==> src/rtl/mbist_pkg.sv <==
// Shared types for the March C- memory BIST controller: FSM states,
// element indices and the per-element operation table.
package mbist_pkg;

  typedef enum logic [2:0] {IDLE, RD, WT, WR, NXT, DONE} stateT;

  localparam logic [2:0] M0 = 3'd0;
  localparam logic [2:0] M1 = 3'd1;
  localparam logic [2:0] M2 = 3'd2;
  localparam logic [2:0] M3 = 3'd3;
  localparam logic [2:0] M4 = 3'd4;
  localparam logic [2:0] M5 = 3'd5;
  localparam logic [2:0] LAST_ELEM = M5;

  typedef struct packed {
    logic down;      // address order: 1 = DEPTH-1 .. 0
    logic hasRead;
    logic readVal;   // 0 = background, 1 = inverted background
    logic hasWrite;
    logic writeVal;
  } elemT;

  // Entries 6 and 7 are unreachable; they mirror M5 so every index decodes.
  localparam elemT ELEM_TABLE [0:7] = '{
    '{1'b0, 1'b0, 1'b0, 1'b1, 1'b0},   // M0 up   w0
    '{1'b0, 1'b1, 1'b0, 1'b1, 1'b1},   // M1 up   r0,w1
    '{1'b0, 1'b1, 1'b1, 1'b1, 1'b0},   // M2 up   r1,w0
    '{1'b1, 1'b1, 1'b0, 1'b1, 1'b1},   // M3 down r0,w1
    '{1'b1, 1'b1, 1'b1, 1'b1, 1'b0},   // M4 down r1,w0
    '{1'b0, 1'b1, 1'b0, 1'b0, 1'b0},   // M5 up   r0
    '{1'b0, 1'b1, 1'b0, 1'b0, 1'b0},
    '{1'b0, 1'b1, 1'b0, 1'b0, 1'b0}
  };

endpackage

==> src/rtl/mbist_addr_gen.sv <==
// Loadable up/down address counter for the BIST walk; isLast flags the final
// address of the current element in its direction.
module mbist_addr_gen #(
  parameter int ADDR_W = 6,
  parameter int DEPTH  = 64
) (
  input  logic              clk,
  input  logic              rstN,
  input  logic              load,
  input  logic              loadDown,
  input  logic              step,
  input  logic              down,
  output logic [ADDR_W-1:0] addr,
  output logic              isLast
);

  localparam logic [ADDR_W-1:0] LAST_ADDR = ADDR_W'(DEPTH - 1);

  logic [ADDR_W-1:0] addrReg;

  always_ff @(posedge clk or negedge rstN) begin
    if (!rstN) begin
      addrReg <= '0;
    end else if (load) begin
      addrReg <= loadDown ? LAST_ADDR : '0;
    end else if (step) begin
      addrReg <= down ? addrReg - 1'b1 : addrReg + 1'b1;
    end
  end

  assign addr   = addrReg;
  assign isLast = down ? (addrReg == '0) : (addrReg == LAST_ADDR);

endmodule

==> src/rtl/ram_mbist_ctrl.sv <==
// March C- BIST initiator for a single-port RAM with first-failure capture.
// Define MBIST_STOP_ON_FAIL_EN to end the run at the first mismatch.
module ram_mbist_ctrl #(
  parameter int ADDR_W = 6,
  parameter int DATA_W = 8,
  parameter int DEPTH  = 64,
  parameter int RD_LAT = 1,
  parameter logic [DATA_W-1:0] BG = 8'h00
) (
  input  logic              CoreIN_CLK,
  input  logic              CoreIN_RESET,
  input  logic              start,
  output logic              busy,
  output logic              done,
  output logic              fail,
  output logic [ADDR_W-1:0] fail_addr,
  output logic [2:0]        fail_elem,
  output logic [DATA_W-1:0] fail_data,
  output logic              ram_rx,
  output logic              ram_tx,
  output logic [ADDR_W-1:0] ram_addr,
  output logic [DATA_W-1:0] ram_din,
  input  logic [DATA_W-1:0] ram_dout
);

  import mbist_pkg::*;

  localparam logic [1:0] LAT_LAST = 2'(RD_LAT > 0 ? RD_LAT - 1 : 0);

  stateT             stateReg, stateNext;
  logic [2:0]        elemReg, elemNext;
  logic [1:0]        latCntReg, latCntNext;
  logic              busyReg, doneReg, ramRxReg, ramTxReg;
  logic [DATA_W-1:0] ramDinReg;
  logic              failReg;
  logic [ADDR_W-1:0] failAddrReg;
  logic [2:0]        failElemReg;
  logic [DATA_W-1:0] failDataReg;

  logic              agLoad, agLoadDown, agStep, agIsLast;
  logic [ADDR_W-1:0] agAddr;
  logic              compare, mismatch, readDone, advance, clearFlags;
  logic [DATA_W-1:0] expData;

  assign expData = ELEM_TABLE[elemReg].readVal ? ~BG : BG;

  mbist_addr_gen #(
    .ADDR_W (ADDR_W),
    .DEPTH  (DEPTH)
  ) u_addr_gen (
    .clk      (CoreIN_CLK),
    .rstN     (CoreIN_RESET),
    .load     (agLoad),
    .loadDown (agLoadDown),
    .step     (agStep),
    .down     (ELEM_TABLE[elemReg].down),
    .addr     (agAddr),
    .isLast   (agIsLast)
  );

  always_comb begin
    stateNext  = stateReg;
    elemNext   = elemReg;
    latCntNext = latCntReg;
    agLoad     = 1'b0;
    agLoadDown = 1'b0;
    agStep     = 1'b0;
    compare    = 1'b0;
    mismatch   = 1'b0;
    readDone   = 1'b0;
    advance    = 1'b0;
    clearFlags = 1'b0;

    case (stateReg)
      IDLE, DONE: begin
        if (start) begin
          clearFlags = 1'b1;
          elemNext   = M0;
          agLoad     = 1'b1;
          agLoadDown = ELEM_TABLE[M0].down;
          stateNext  = ELEM_TABLE[M0].hasRead ? RD : WR;
        end
      end
      RD: begin
        if (RD_LAT == 0) begin
          compare  = 1'b1;
          readDone = 1'b1;
        end else begin
          latCntNext = '0;
          stateNext  = WT;
        end
      end
      WT: begin
        if (latCntReg == LAT_LAST) begin
          compare  = 1'b1;
          readDone = 1'b1;
        end else begin
          latCntNext = latCntReg + 2'd1;
        end
      end
      WR:      advance = 1'b1;
      default: stateNext = IDLE;
    endcase

    if (readDone) begin
      if (ELEM_TABLE[elemReg].hasWrite) stateNext = WR;
      else                              advance   = 1'b1;
    end

    // Address/element advance happens in the same edge as the last operation.
    if (advance) begin
      if (agIsLast) begin
        if (elemReg == LAST_ELEM) begin
          stateNext = DONE;
        end else begin
          elemNext   = elemReg + 3'd1;
          agLoad     = 1'b1;
          agLoadDown = ELEM_TABLE[elemNext].down;
          stateNext  = ELEM_TABLE[elemNext].hasRead ? RD : WR;
        end
      end else begin
        agStep    = 1'b1;
        stateNext = ELEM_TABLE[elemReg].hasRead ? RD : WR;
      end
    end

    mismatch = compare && (ram_dout != expData);

`ifdef MBIST_STOP_ON_FAIL_EN
    if (mismatch) begin
      stateNext = DONE;
      elemNext  = elemReg;
      agLoad    = 1'b0;
      agStep    = 1'b0;
    end
`endif
  end

  always_ff @(posedge CoreIN_CLK or negedge CoreIN_RESET) begin
    if (!CoreIN_RESET) begin
      stateReg    <= IDLE;
      elemReg     <= M0;
      latCntReg   <= '0;
      busyReg     <= 1'b0;
      doneReg     <= 1'b0;
      ramRxReg    <= 1'b0;
      ramTxReg    <= 1'b0;
      ramDinReg   <= '0;
      failReg     <= 1'b0;
      failAddrReg <= '0;
      failElemReg <= '0;
      failDataReg <= '0;
    end else begin
      stateReg  <= stateNext;
      elemReg   <= elemNext;
      latCntReg <= latCntNext;
      busyReg   <= (stateNext == RD) || (stateNext == WT) || (stateNext == WR);
      doneReg   <= (stateNext == DONE);
      ramRxReg  <= (stateNext == RD);
      ramTxReg  <= (stateNext == WR);
      if (stateNext == WR)
        ramDinReg <= ELEM_TABLE[elemNext].writeVal ? ~BG : BG;
      else
        ramDinReg <= '0;

      if (clearFlags) begin
        failReg     <= 1'b0;
        failAddrReg <= '0;
        failElemReg <= '0;
        failDataReg <= '0;
      end else if (mismatch && !failReg) begin
        failReg     <= 1'b1;
        failAddrReg <= agAddr;
        failElemReg <= elemReg;
        failDataReg <= ram_dout;
      end
    end
  end

  assign busy      = busyReg;
  assign done      = doneReg;
  assign fail      = failReg;
  assign fail_addr = failAddrReg;
  assign fail_elem = failElemReg;
  assign fail_data = failDataReg;
  assign ram_rx    = ramRxReg;
  assign ram_tx    = ramTxReg;
  assign ram_addr  = agAddr;
  assign ram_din   = ramDinReg;

endmodule
==> config.mk <==
export PLATFORM = asap7
export DESIGN_NAME = ram_mbist_ctrl
export DESIGN_NICKNAME = d
export VERILOG_FILES = /design/src/rtl/mbist_pkg.sv /design/src/rtl/mbist_addr_gen.sv /design/src/rtl/ram_mbist_ctrl.sv
export SDC_FILE = /design/constraint.sdc
export NUM_CORES = 1
export LEC_CHECK = 0
export ABC_CLOCK_PERIOD_IN_PS = 820
export BUFFER_PORTS_ARGS = -buffer_cell BUFx2_ASAP7_75t_R
export CAP_MARGIN = 20
export CELL_PAD_IN_SITES_DETAIL_PLACEMENT = 1
export CELL_PAD_IN_SITES_GLOBAL_PLACEMENT = 1
export CORE_MARGIN = 0.5
export CORE_UTILIZATION = 48
export CORNER = BC
export DETAILED_ROUTE_END_ITERATION = 8
export GPL_ROUTABILITY_DRIVEN = 1
export HOLD_SLACK_MARGIN = 12.0
export PLACE_DENSITY = 0.83
export SYNTH_ARGS = -nofsm -noshare
export SYNTH_HDL_FRONTEND = slang
export SYNTH_HIERARCHICAL = 1
export SYNTH_MINIMUM_KEEP_SIZE = 0
export SYNTH_SLANG_ARGS = --single-unit
==> constraint.sdc <==
# times in ps, capacitances in fF
create_clock -name CoreIN_CLK -period 820 [get_ports CoreIN_CLK]
set_clock_uncertainty 10 [all_clocks]
set_input_delay 205 -clock CoreIN_CLK [delete_from_list [all_inputs] [get_ports CoreIN_CLK]]
set_output_delay 205 -clock CoreIN_CLK [all_outputs]
set_load 5 [all_outputs]
# Word-level counts from Yosys, hierarchy flattened

Memories as Yosys holds them, arrays and structs flattened.
Index checks and enable logic that the tools add are counted.

Bits in registers: 44
Bits in read-only memories: 120
Input port bits: 11
Output and inout port bits: 36
Word-level logic and storage cells: 105
Memories: 3

Memories:

| memory          | words | bits a word | rd ports | clocked after memory_dff | write ports | line                  | RTL |
|---|---|---|---|---|---|---|---|
| (no name shown) | 8     | 5           | 1        | 0                        | 0           | ram_mbist_ctrl.sv:162 | `ramDinReg <= ELEM_TABLE[elemNext].writeVal ? ~BG : BG;` |
| (no name shown) | 8     | 5           | 1        | 0                        | 0           | ram_mbist_ctrl.sv:123 | `stateNext = ELEM_TABLE[elemReg].hasRead ? RD : WR;` |
| (no name shown) | 8     | 5           | 1        | 0                        | 0           | ram_mbist_ctrl.sv:119 | `stateNext = ELEM_TABLE[elemNext].hasRead ? RD : WR;` |

Add/sub/neg operators: 4
Magnitude comparators: 3
Equal/unequal tests: 12
Multiplexer cells: 53
Bitwise logic cells: 3
Reductions and logical operators: 14

Operators with widths:

| kind                | count |
|---|---|
| $mux 8              | 5 |
| $mux 3              | 13 |
| $mux 6              | 6 |
| $mux 1              | 20 |
| $mux 5              | 4 |
| $eq 3x2->1 const B  | 4 |
| $ge 4x4->1 const B  | 3 |
| $not 3->4           | 3 |
| $eq 3x3->1 const B  | 3 |
| $pmux 3 s3          | 1 |
| $ne 8x8->1          | 1 |
| $add 6x1->6 const B | 1 |
| $eq 3x1->1 const B  | 2 |
| $eq 6x6->1 const B  | 1 |
| $logic_not 6->1     | 1 |
| $mux 2              | 3 |
| $reduce_bool 2->1   | 3 |
| $sub 6x1->6 const B | 1 |
| $pmux 2 s2          | 1 |
| $reduce_or 2->1     | 2 |
| $add 3x1->3 const B | 1 |
| $logic_not 3->1     | 1 |
| $add 2x1->2 const B | 1 |
| $logic_and 1x1->1   | 2 |
| other kinds (5)     | 6 |

# Longest topological paths before layout

Gate-level depths: netlist (run 1).

Word-level depth: 13
Depth in mapped cells: 15
Depth with buffers taken out: 12

# Hierarchy

The synthesis (run 1) kept the hierarchy.

By module, submodules not included:

| module         | instances | cells an instance | area an instance (um2) | seq. area each (um2) |
|---|---|---|---|---|
| ram_mbist_ctrl | 1         | 185               | 25.690                 | 11.372 |
| mbist_addr_gen | 1         | 60                | 7.552                  | 2.274 |

# Least setup slack after synthesis (run 1)

Ideal clock, no wire load.

Path type: input-to-reg
Start: input port start
End: register u_addr_gen.addrReg[4], in the netlist u_addr_gen/addr[4]
Setup time: 14.9 ps
Arrival time: 361.7 ps
Data required time: 795.1 ps
Slack: 433.4 ps
Stages: 9
Path buffers: 3
Cells stage by stage: OA211x2 > BUFx2 > BUFx6f > AO21x1 > BUFx4f > INVx1 > AND2x2 > OA211x2 > AO221x1

Cells in the longest elaborated chain, start to end: 6
Elaborated cells on any way between the ends: 7
Classes of those cells: 6 x mux; 1 x reduce/logical

RTL lines:

| what                                               | line                  | RTL |
|---|---|---|
| start: declaration                                 | ram_mbist_ctrl.sv:12  | `input logic start,` |
| $mux 1 (*)                                         | ram_mbist_ctrl.sv:76  | `if (start) begin` |
| $mux 1 (*)                                         | ram_mbist_ctrl.sv:74  | `case (stateReg)` |
| $mux 1                                             | ram_mbist_ctrl.sv:113 | `if (elemReg == LAST_ELEM) begin` |
| $mux 1                                             | ram_mbist_ctrl.sv:112 | `if (agIsLast) begin` |
| $mux 1 (*)                                         | ram_mbist_ctrl.sv:111 | `if (advance) begin` |
| named net agLoad                                   | ram_mbist_ctrl.sv:40  | `logic agLoad, agLoadDown, agStep, agIsLast;` |
| $mux 6 / $reduce_bool 2->1 (equally long branches) | -                     |  |
| end signal: assignment                             | mbist_addr_gen.sv:25  | `addrReg <= loadDown ? LAST_ADDR : '0;` |
| end signal: assignment                             | mbist_addr_gen.sv:27  | `addrReg <= down ? addrReg - 1'b1 : addrReg + 1'b1;` |
| end: declaration                                   | mbist_addr_gen.sv:19  | `logic [ADDR_W-1:0] addrReg;` |

Mark *: on every way through the listed nets, which the timed path passes. The rest lies on a longest branch.
A chain may end at the register's enable or synchronous reset.

# Final worst setup path (run 1)

Start: input port start
End: register u_addr_gen.addrReg[3], in the netlist u_addr_gen/addr[3]

The elaborated chain is that of the path after synthesis.

==> metrics.yaml, run 1 <==
die_h_microns: 9.321
finalCritPeriodShare_pct: 47.71
cp_slowest_cell: "OA211x2"
power_density_nw_per_um2: 12040
grt_first_pass_wirelength_microns: 1013
hpwlAfterDp_microns: 452.6
post-cts-setup-buffer-count: 0
vdd_drop_max_v: 0.001895
ys_ff_latch: 36
start_util_pct: 49.67
path_common_cell: "OA211x2"
grt_pass1_vias: 2235
routabilityCongestion: 0.5353
ys_warn_count: 33
final_layout_size_suffix_gt1_share_pct: 33.98
critPathTopFamily: "compound AO/OA/AOI/OAI gates"
wl_microns: 601
first_pass_iters: 3
grt_max_degree: 37
max_stage_delay_ps: 58
fmax_ghz: 2.556
ys.flop_type: "DFFASRHQNx1"
hold_class: "reg2reg"
path_buf_inv: 2
dieArea_sq_um: 86.88
setup_viol: 0
postCtsHoldBufs: 0
period_minus_slack_ps: 391.3
antenna-diode-count: 0
rsz0062_at_grt: "false"
syn_area_per_cell_sq_um: 0.1357
required_ps: 835
tightest_slew_ps: 118.2
critPathKind: "in2reg"
coreArea_sq_um: 66.92
slew_headroom_pct: 63.07
setup-tns-final_ps: 0
ant_nets: 0
die_w_microns: 9.321
hold_violations: 0
cts_made_buffers: 5
vias: 2360
hold_ws_ps: 28.95
cts_tree: "done"
clock_sinks: 36
drt_iter0_markers: 74
dp_slack_ps: 390.0
syn-cell-area_sq_um: 33.24
cts_buffer_depth: 2
portBuffers: 46
synth_cells: 245
cts.clk_slew.worst_paths_ps: 26
wire_per_inst_microns: 1.629
worstSetupEndpointType: "flip-flop"
htree_num_levels: 2
p_leak_uw: 0.01871
cp_max_fo: 22
grt_use_total_pct: 8.994
status: "finished, final reports clean"
startpoint_type: "input pin"
place_area_sq_um: 37.34
viasPerCell: 6.396
pin_count: 47
arrival_ps: 407
slew_violations: 0
drc: 0
clock_tree.root_cell: "BUFx2"
async_reset_ff_share_pct: 100.0
cts.repair.resized: 0
synth-seq-area-share_pct: 41.05
setup_slack_ps: 428.7
synth_cell_types: 35
rows: 30
critical_path.cell_chain: "BUFx2 -> OA211x2 -> AO21x1 -> INVx1 -> AND2x2 -> OA211x2 -> AO221x1"
fin_nets: 320
final_cell_area_sq_um: 38.08
syn2layout_area_growth_pct: 14.56
clk_latency_ps: 39
grt_remaining_overflow: 0
maxCapViolations: 0
## synth_stat cells, drive strengths merged (3+ instances only)
library cell | instances | area (sq um)
OA211 | 5 | 0.5832
AND3 | 5 | 0.4374
AND4 | 7 | 0.7144
AO21 | 10 | 0.8748
BUF | 26 | 2.843
AND2 | 12 | 1.050
OR3 | 3 | 0.2624
NOR2 | 9 | 0.7873
AO221 | 3 | 0.4374
XNOR2 | 3 | 0.4957
OAI21 | 28 | 3.266
DFFASRHQN | 36 | 13.65
OR4 | 8 | 0.8311
NAND2 | 9 | 0.7873
INV | 43 | 1.939
OA21 | 24 | 2.449
## flip-flops by register name, summed over array words and instances, names as in the netlist
register         flops
busy                 1
elemReg              3
fail_data            8
fail_elem            3
ram_din              1
fail                 1
done                 1
fail_addr            6
stateReg             2
ram_rx               1
ram_tx               1
u_addr_gen/addr      6
latCntReg            2
## area by class of cell
type | instances | area [sq um]
inverters | 43 | 1.939
tie cells | 36 | 1.575
multi-input cells | 138 | 14.73
fillers | 514 | 28.84
clock buffers | 7 | 0.6707
repair buffers | 48 | 3.703
clock inverters | 1 | 0.07290
flip-flops and latches | 36 | 13.65
well taps | 60 | 1.750
## layer usage
layer	share of wire [%]	vias up	wire length [microns]	global-route usage (%)
M7	0	-	0	0
M2	38	1316	228	20.35
M1	-	888	-	-
M5	4.2	0	25	3.279
M4	7.3	34	44	2.586
M6	0	0	0	0
M3	50	122	301	17.99
## power breakdown
part / total [uW] / switching, uW / internal (uW)
Clock: 41.6 / 22.9 / 18.7
Combinational: 267 / 145 / 122
Sequential: 150 / 40.0 / 109
## path summary, 6_finish.rpt
path                               from                 end  slack, ps  depth (start not counted)
max in group asynchronous  CoreIN_RESET          ram_din[6]        602                          1
hold reg to reg                    fail                fail         29                          1
setup / recovery                  start  u_addr_gen/addr[3]        429                          7
setup reg to reg             elemReg[2]  u_addr_gen/addr[3]        432                         12
hold / removal                     fail                fail         29                          1
min in group asynchronous  CoreIN_RESET  u_addr_gen/addr[0]        174                          1
## cells in the final DEF (no fill, tap or decap)
master        n
OR2x2         1
OR5x1         2
OR3x1         3
OA33x2        1
NAND3x1       1
XOR2x1        1
XNOR2x1       1
TIEHIx1      36
XNOR2x2       2
AO21x1       10
AND2x2       12
AND3x1        5
AOI211x1      2
OR4x2         1
AO32x1        1
AND4x1        7
INVx4         1
OR4x1         7
OAI21x1      28
BUFx6f        1
NOR2x1        9
OA21x2       24
BUFx2        52
OA211x2       5
INVx1        41
NAND2x1       9
BUFx12        1
XOR2x2        1
INVx2         1
AND5x1        1
BUFx10        1
AO221x1       3
DFFASRHQNx1  36
FAx1          1
INVx3         1
## cells by family after synthesis
logic type | Yosys count | synth area share (%)
compound gates | 74 | 24.74
buf+inv | 69 | 14.39
simple gates | 58 | 16.45
flops | 36 | 41.05
xor+xnor | 5 | 2.500
other cells | 2 | 0.2632
fa+ha+maj | 1 | 0.6140
## stage by stage
stage / power (uW) / util (%) / instances
after floorplan: 387.0 / - / 279
after global placement: 419.6 / 55.27 / 359
after detailed placement: 419.8 / 55.80 / 361
after CTS: 460.2 / 56.91 / 369
after global routing: 475.1 / 56.91 / 369
final: 458.6 / 56.91 / 369
## worst reg2reg max path, stage delays in order (launching register included)
cell and delay (ps):
DFFASRHQNx1 77, INVx1 24, OR3x1 31, OAI21x1 21, AND3x1 28, AND4x1 23, AO21x1 23, OA21x2 25
AO21x1 40, INVx1 20, AND2x2 18, OA211x2 25, AO221x1 23
No activity file was read; power rests on OpenSTA's default activity.
==> run 2: changes to the inputs <==
- ABC_CLOCK_PERIOD_IN_PS: 820 -> 370
- CORE_UTILIZATION: 48 -> 45
- PLACE_DENSITY: 0.83 -> 0.78
- clock period: 820 -> 370 ps (I/O delays scaled with it)
==> run 2 against run 1 <==
Net effect: die area is 5.9% higher; final area is 0.31% higher; combinational power up 120%; sequential share of layout area shrank 0.11 points; worst setup slack worse by 380 ps; critical path depth grew 3; register-to-register slack got worse by 380 ps; flip-flop and latch count unchanged; routed wire length decreased by 2.0%; utilization down 3.4 points; first-iteration DRC count shrank 54%; highest routed layer unchanged.
==> metrics.yaml, run 2 (synthesized netlist as in run 1, its figures left out) <==
status: "finished, final reports clean"
htree_num_levels: 2  # unchanged
hold_depth: 1  # unchanged
rsz0062_at_grt: "false"
multi_input_area_sq_um: 14.73  # unchanged
grt_use_total_pct: 8.417  # -0.58 points
r2r_slack_ps: 47  # -385 ps
routabilityCongestion: 0.5088  # -5.0%
wl_m3_microns: 289  # -4.0%
coreArea_sq_um: 71.41  # +6.7%
slew_headroom_pct: 62.66  # -0.41 points
dieArea_sq_um: 92.04  # +5.9%
die_w_microns: 9.594  # +2.9%
clk_latency_ps: 38  # about the same
seq_power_share_pct: 31.8  # -0.8 points
startpoint_type: "flip-flop"
postCtsHoldBufs: 0  # unchanged
wl_microns: 589  # -2.0%
critPathTopFamily: "simple AND/OR/NAND/NOR gates"
post-cts-setup-buffer-count: 0  # unchanged
grt_max_degree: 37  # unchanged
nFillCells: 548  # +6.6%
setup-tns-final_ps: 0  # unchanged
hold_end: "fail"
critical_path.cell_chain: "OR3x1 -> OAI21x1 -> AND3x1 -> AND4x1 -> AO21x1 -> NOR2x1 -> NAND3x1 -> OA33x2 -> XNOR2x1 -> OAI21x1"
vias: 2288  # -3.1%
cts_made_buffers: 5  # unchanged
seqCellArea_sq_um: 13.65  # unchanged
tightest_slew_ps: 119.5  # +1.321 ps
path_buf_inv: 0  # -2
cp_slowest_cell: "DFFASRHQNx1"
cts.clk_slew.worst_paths_ps: 24  # -3 ps
drt_iter0_markers: 34  # -54%
worstSetupEndpointType: "flip-flop"
first_pass_iters: 3  # unchanged
antenna-diode-count: 0  # unchanged
drc: 0  # unchanged
setup_viol: 0  # unchanged
period_minus_slack_ps: 322.6
clock_sinks: 36  # unchanged
cts_buffer_depth: 2  # unchanged
m4WireLength_microns: 39  # -11%
internal_power_uw: 557.8  # +120%
p_clk_share_pct: 9.0  # about the same
grt_remaining_overflow: 0  # unchanged
wl_m2_microns: 238  # +4.4%
maxCapViolations: 0  # unchanged
slew_violations: 0  # unchanged
rows: 31  # +3.3%
setup_slack_ps: 47.38  # -381.4 ps
power.total_uw: 1013  # +120%
reg2reg_from: "elemReg[0]"
ant_nets: 0  # unchanged
p_comb_share_pct: 59.3  # +1.0 points
hold_class: "reg2reg"
switching_power_uw: 454.7  # +120%
dp_slack_ps: 53.03  # -336.9 ps
p_leak_uw: 0.01857  # -0.73%
vdd_drop_max_v: 0.003965  # +110%
start_util_pct: 46.55  # -3.1 points
die_h_microns: 9.594  # +2.9%
final_cell_mix: "BUFx2, INVx1, DFFASRHQNx1, TIEHIx1, OAI21x1"
fin_nets: 323  # +0.94%
final_layout_size_suffix_gt1_share_pct: 34.41  # +0.42 points
arrival_ps: 339  # -68 ps
required_ps: 386  # -449 ps
swShare_pct: 44.90  # -0.50 points
power_density_nw_per_um2: 26510  # +120%
hpwlAfterDp_microns: 445.5  # -1.6%
syn2layout_area_growth_pct: 14.91
critPathKind: "reg2reg"
clock_tree.root_cell: "BUFx2"
cp_max_fo: 10  # -55%
portBuffers: 46  # unchanged
hold_violations: 0  # unchanged
pin_count: 47  # unchanged
final_common_cell: "BUFx2"
rr_endpoint: "u_addr_gen/addr[5]"
cts_tree: "done"
max_stage_delay_ps: 69  # +11 ps
largest_reg_flops: 8  # unchanged
cts.repair.resized: 0  # unchanged
wire_per_inst_microns: 1.579  # -3.0%
fmax_ghz: 3.100
grt_first_pass_wirelength_microns: 980  # -3.3%
grt_pass1_vias: 2182  # -2.4%
viasPerCell: 6.134  # -4.1%
path_common_cell: "OAI21x1"
r2r_cells: 10  # -2
finalCritPeriodShare_pct: 87.19
min_from: "fail"
==> run 2: area by class of cell <==
cell class	count	area share (%)
multi-input cells	138	38.55
flip-flops and latches	36	35.73
repair buffers	51	9.924
inverters	43	5.076
well taps	62	4.733
tie cells	36	4.122
clock buffers	7	1.870
==> run 2: power groups by stage <==
stage | registers [uW] | logic, uW | clock network, uW
global route | 328 | 626 | 96.4
finish | 322 | 600 | 90.8
global placement | 326 | 599 | 0
CTS | 323 | 604 | 92.7
detailed placement | 327 | 603 | 0
floorplan | 299 | 559 | 0
==> run 2: how the worst max path moves through the flow <==
stage	from	slack [ps]	cells past startpoint	end
2_1_floorplan	elemReg[2]	20	15	u_addr_gen/addr[4]
3_3_place_gp	elemReg[0]	57	10	u_addr_gen/addr[5]
3_5_place_dp	elemReg[0]	53	10	u_addr_gen/addr[5]
4_1_cts	elemReg[0]	49	10	u_addr_gen/addr[5]
5_1_grt	elemReg[0]	38	10	u_addr_gen/addr[5]
6_report	elemReg[0]	47	10	u_addr_gen/addr[5]
==> run 2: routing by layer <==
layer / vias to the layer above / GRT usage (%) / share of wire [%]
M1: 893 / - / -
M2: 1275 / 19.13 / 40
M3: 88 / 17.35 / 49
M4: 32 / 2.150 / 6.6
M5: 0 / 2.473 / 3.7
M6: 0 / 0 / 0
M7: - / 0 / 0
==> run 2: metrics by stage <==
step           instances  instance area, sq um  hold slack [ps]  utilization (%)
2_1_floorplan        279                 34.73            26.95                -
4_1_cts              373                 38.20            29.48            53.49
5_1_grt              373                 38.20            30.73            53.49
3_3_place_gp         366                 37.49            28.27            52.49
3_5_place_dp         366                 37.49            29.35            52.49
6_report             373                 38.20            29.05            53.49
==> run 3: changes to the inputs <==
- CELL_PAD_IN_SITES_DETAIL_PLACEMENT: 1 -> unset
- CELL_PAD_IN_SITES_GLOBAL_PLACEMENT: 1 -> unset
- CORE_UTILIZATION: 45 -> 56
- PLACE_DENSITY: 0.78 -> 0.77
==> run 3 against run 2 <==
Net effect: global-route usage increased by 1.1 points; first-iteration DRC count grew to 4.1 times the previous value; clock power fell by 4.3%; worst setup slack worse by 6.1 ps; non-clock buffer count is 1 lower; sequential power about the same; routed wire length is 6.8% lower; register-to-register slack got worse by 6 ps; maximum frequency fell by 1.9%; final cell count down 1.9%; flip-flop and latch count unchanged; critical path type unchanged.
==> metrics.yaml, run 3 (synthesized netlist as in run 1, its figures left out) <==
hold_violations: 0  # unchanged
grt_use_total_pct: 9.499  # +1.1 points
setup_slack_ps: 41.27  # -6.108 ps
final_core_util_pct: 65.83  # +12 points
cp_slowest_cell: "DFFASRHQNx1"
cts.clk_slew.worst_paths_ps: 24  # about the same
start_util_pct: 57.75  # +11 points
hold_class: "reg2reg"
die_w_microns: 8.704  # -9.3%
tightest_slew_ps: 123.3  # +3.780 ps
dieArea_sq_um: 75.76  # -18%
largest_reg_flops: 8  # unchanged
vias: 2319  # +1.4%
critPathKind: "reg2reg"
slew_violations: 0  # unchanged
critPathTopFamily: "simple AND/OR/NAND/NOR gates"
drc: 0  # unchanged
antenna-diode-count: 0  # unchanged
clock_tree.root_cell: "BUFx2"
final_common_cell: "BUFx2"
vdd_drop_max_v: 0.005009  # +26%
required_ps: 384  # -2 ps
portBuffers: 46  # unchanged
routabilityCongestion: 0.5145  # +1.1%
grt_remaining_overflow: 0  # unchanged
p_leak_uw: 0.01839  # -1.0%
startpoint_type: "flip-flop"
dp_slack_ps: 52.89  # -0.1411 ps
cts_made_buffers: 5  # unchanged
die_h_microns: 8.704  # -9.3%
fmax_ghz: 3.042  # -1.9%
grt_pass1_vias: 2087  # -4.4%
drt_iter0_markers: 140  # +310%
post-cts-setup-buffer-count: 0  # unchanged
max_stage_delay_ps: 68  # about the same
nFillCells: 306  # -44%
finalCritPeriodShare_pct: 88.84  # +1.7 points
viasPerCell: 6.336  # +3.3%
final_cell_mix: "BUFx2, INVx1, DFFASRHQNx1, TIEHIx1, OAI21x1"
rsz0062_at_grt: "false"
fin_nets: 322  # -0.31%
htree_num_levels: 2  # unchanged
path_buf_inv: 0  # unchanged
final_cell_area_sq_um: 37.89  # -0.80%
path_common_cell: "OAI21x1"
wl_microns: 549  # -6.8%
arrival_ps: 343  # +4 ps
syn2layout_area_growth_pct: 13.99
fin_cells: 366  # -1.9%
wire_per_inst_microns: 1.500  # -5.0%
status: "finished, final reports clean"
dp_cells: 359  # -1.9%
cts.repair.resized: 0  # unchanged
rows: 28  # -9.7%
coreArea_sq_um: 57.56  # -19%
slew_headroom_pct: 61.47  # -1.2 points
grt_first_pass_wirelength_microns: 937  # -4.4%
grt_max_degree: 37  # unchanged
critical_path.cell_chain: "OR3x1 -> OAI21x1 -> AND3x1 -> AND4x1 -> AO21x1 -> NOR2x1 -> NAND3x1 -> OA33x2 -> XNOR2x1 -> OAI21x1"
clock_sinks: 36  # unchanged
final_layout_size_suffix_gt1_share_pct: 34.19  # -0.21 points
setup-tns-final_ps: 0  # unchanged
ant_nets: 0  # unchanged
cts_tree: "done"
power_density_nw_per_um2: 26610  # +0.39%
postCtsHoldBufs: 0  # unchanged
worstSetupEndpointType: "flip-flop"
cp_max_fo: 10  # unchanged
first_pass_iters: 2  # -1
clk_latency_ps: 38  # about the same
hpwlAfterDp_microns: 395.3  # -11%
pin_count: 47  # unchanged
place_area_sq_um: 37.22  # -0.70%
period_minus_slack_ps: 328.7  # +6.108 ps
maxCapViolations: 0  # unchanged
setup_viol: 0  # unchanged
cts_buffer_depth: 2  # unchanged
==> run 3: cell count changes in the layout (fill, tap and decap cells not counted) <==
cell / previous run / this run
BUFx8: 2 / 0
BUFx12: 0 / 1
BUFx2: 51 / 52
BUFx3: 5 / 4
==> run 3: cell type report <==
type	instances	area (sq um)	area share [%]
Clock buffer	7	0.6707	1.770
Inverter	43	1.939	5.117
Multi-Input combinational cell	138	14.73	38.86
Sequential cell	36	13.65	36.01
Tap cell	56	1.633	4.309
Tie cell	36	1.575	4.155
Timing Repair Buffer	50	3.703	9.773
==> run 3: path summary, 6_finish.rpt <==
path,from,end,slack [ps],depth (start not counted)
worst max-delay path,elemReg[1],u_addr_gen/addr[5],41,10
worst min-delay path,fail,fail,29,1
worst max register to register,elemReg[1],u_addr_gen/addr[5],41,10
worst min register to register,fail,fail,29,1
max in group asynchronous,CoreIN_RESET,latCntReg[1],260,1
min in group asynchronous,CoreIN_RESET,u_addr_gen/addr[0],61,1
==> run 3: layer usage <==
| layer | GRT usage (%) | wire length (microns) | up-vias | share of wire (%) |
|---|---|---|---|---|
| M7 | 0 | 0 | - | 0 |
| M6 | 0 | 0 | 0 | 0 |
| M5 | 2.943 | 18 | 0 | 3.3 |
| M4 | 3.089 | 54 | 32 | 9.8 |
| M3 | 18.13 | 273 | 148 | 50 |
| M2 | 22.53 | 203 | 1247 | 37 |
| M1 | - | - | 892 | - |
==> run 3: stage by stage <==
stage / total power (uW) / hold WS, ps
floorplan: 857.7 / 26.95
global placement: 919.6 / 28.33
detailed placement: 924.8 / 28.46
CTS: 1009 / 28.53
global route: 1042 / 29.97
finish: 1008 / 28.61
==> run 3: power by group <==
part	internal (uW)	switching [uW]	leakage (uW)
Clock	39.9	47.0	0.000489
Sequential	243	80.7	0.00413
Combinational	272	326	0.0138
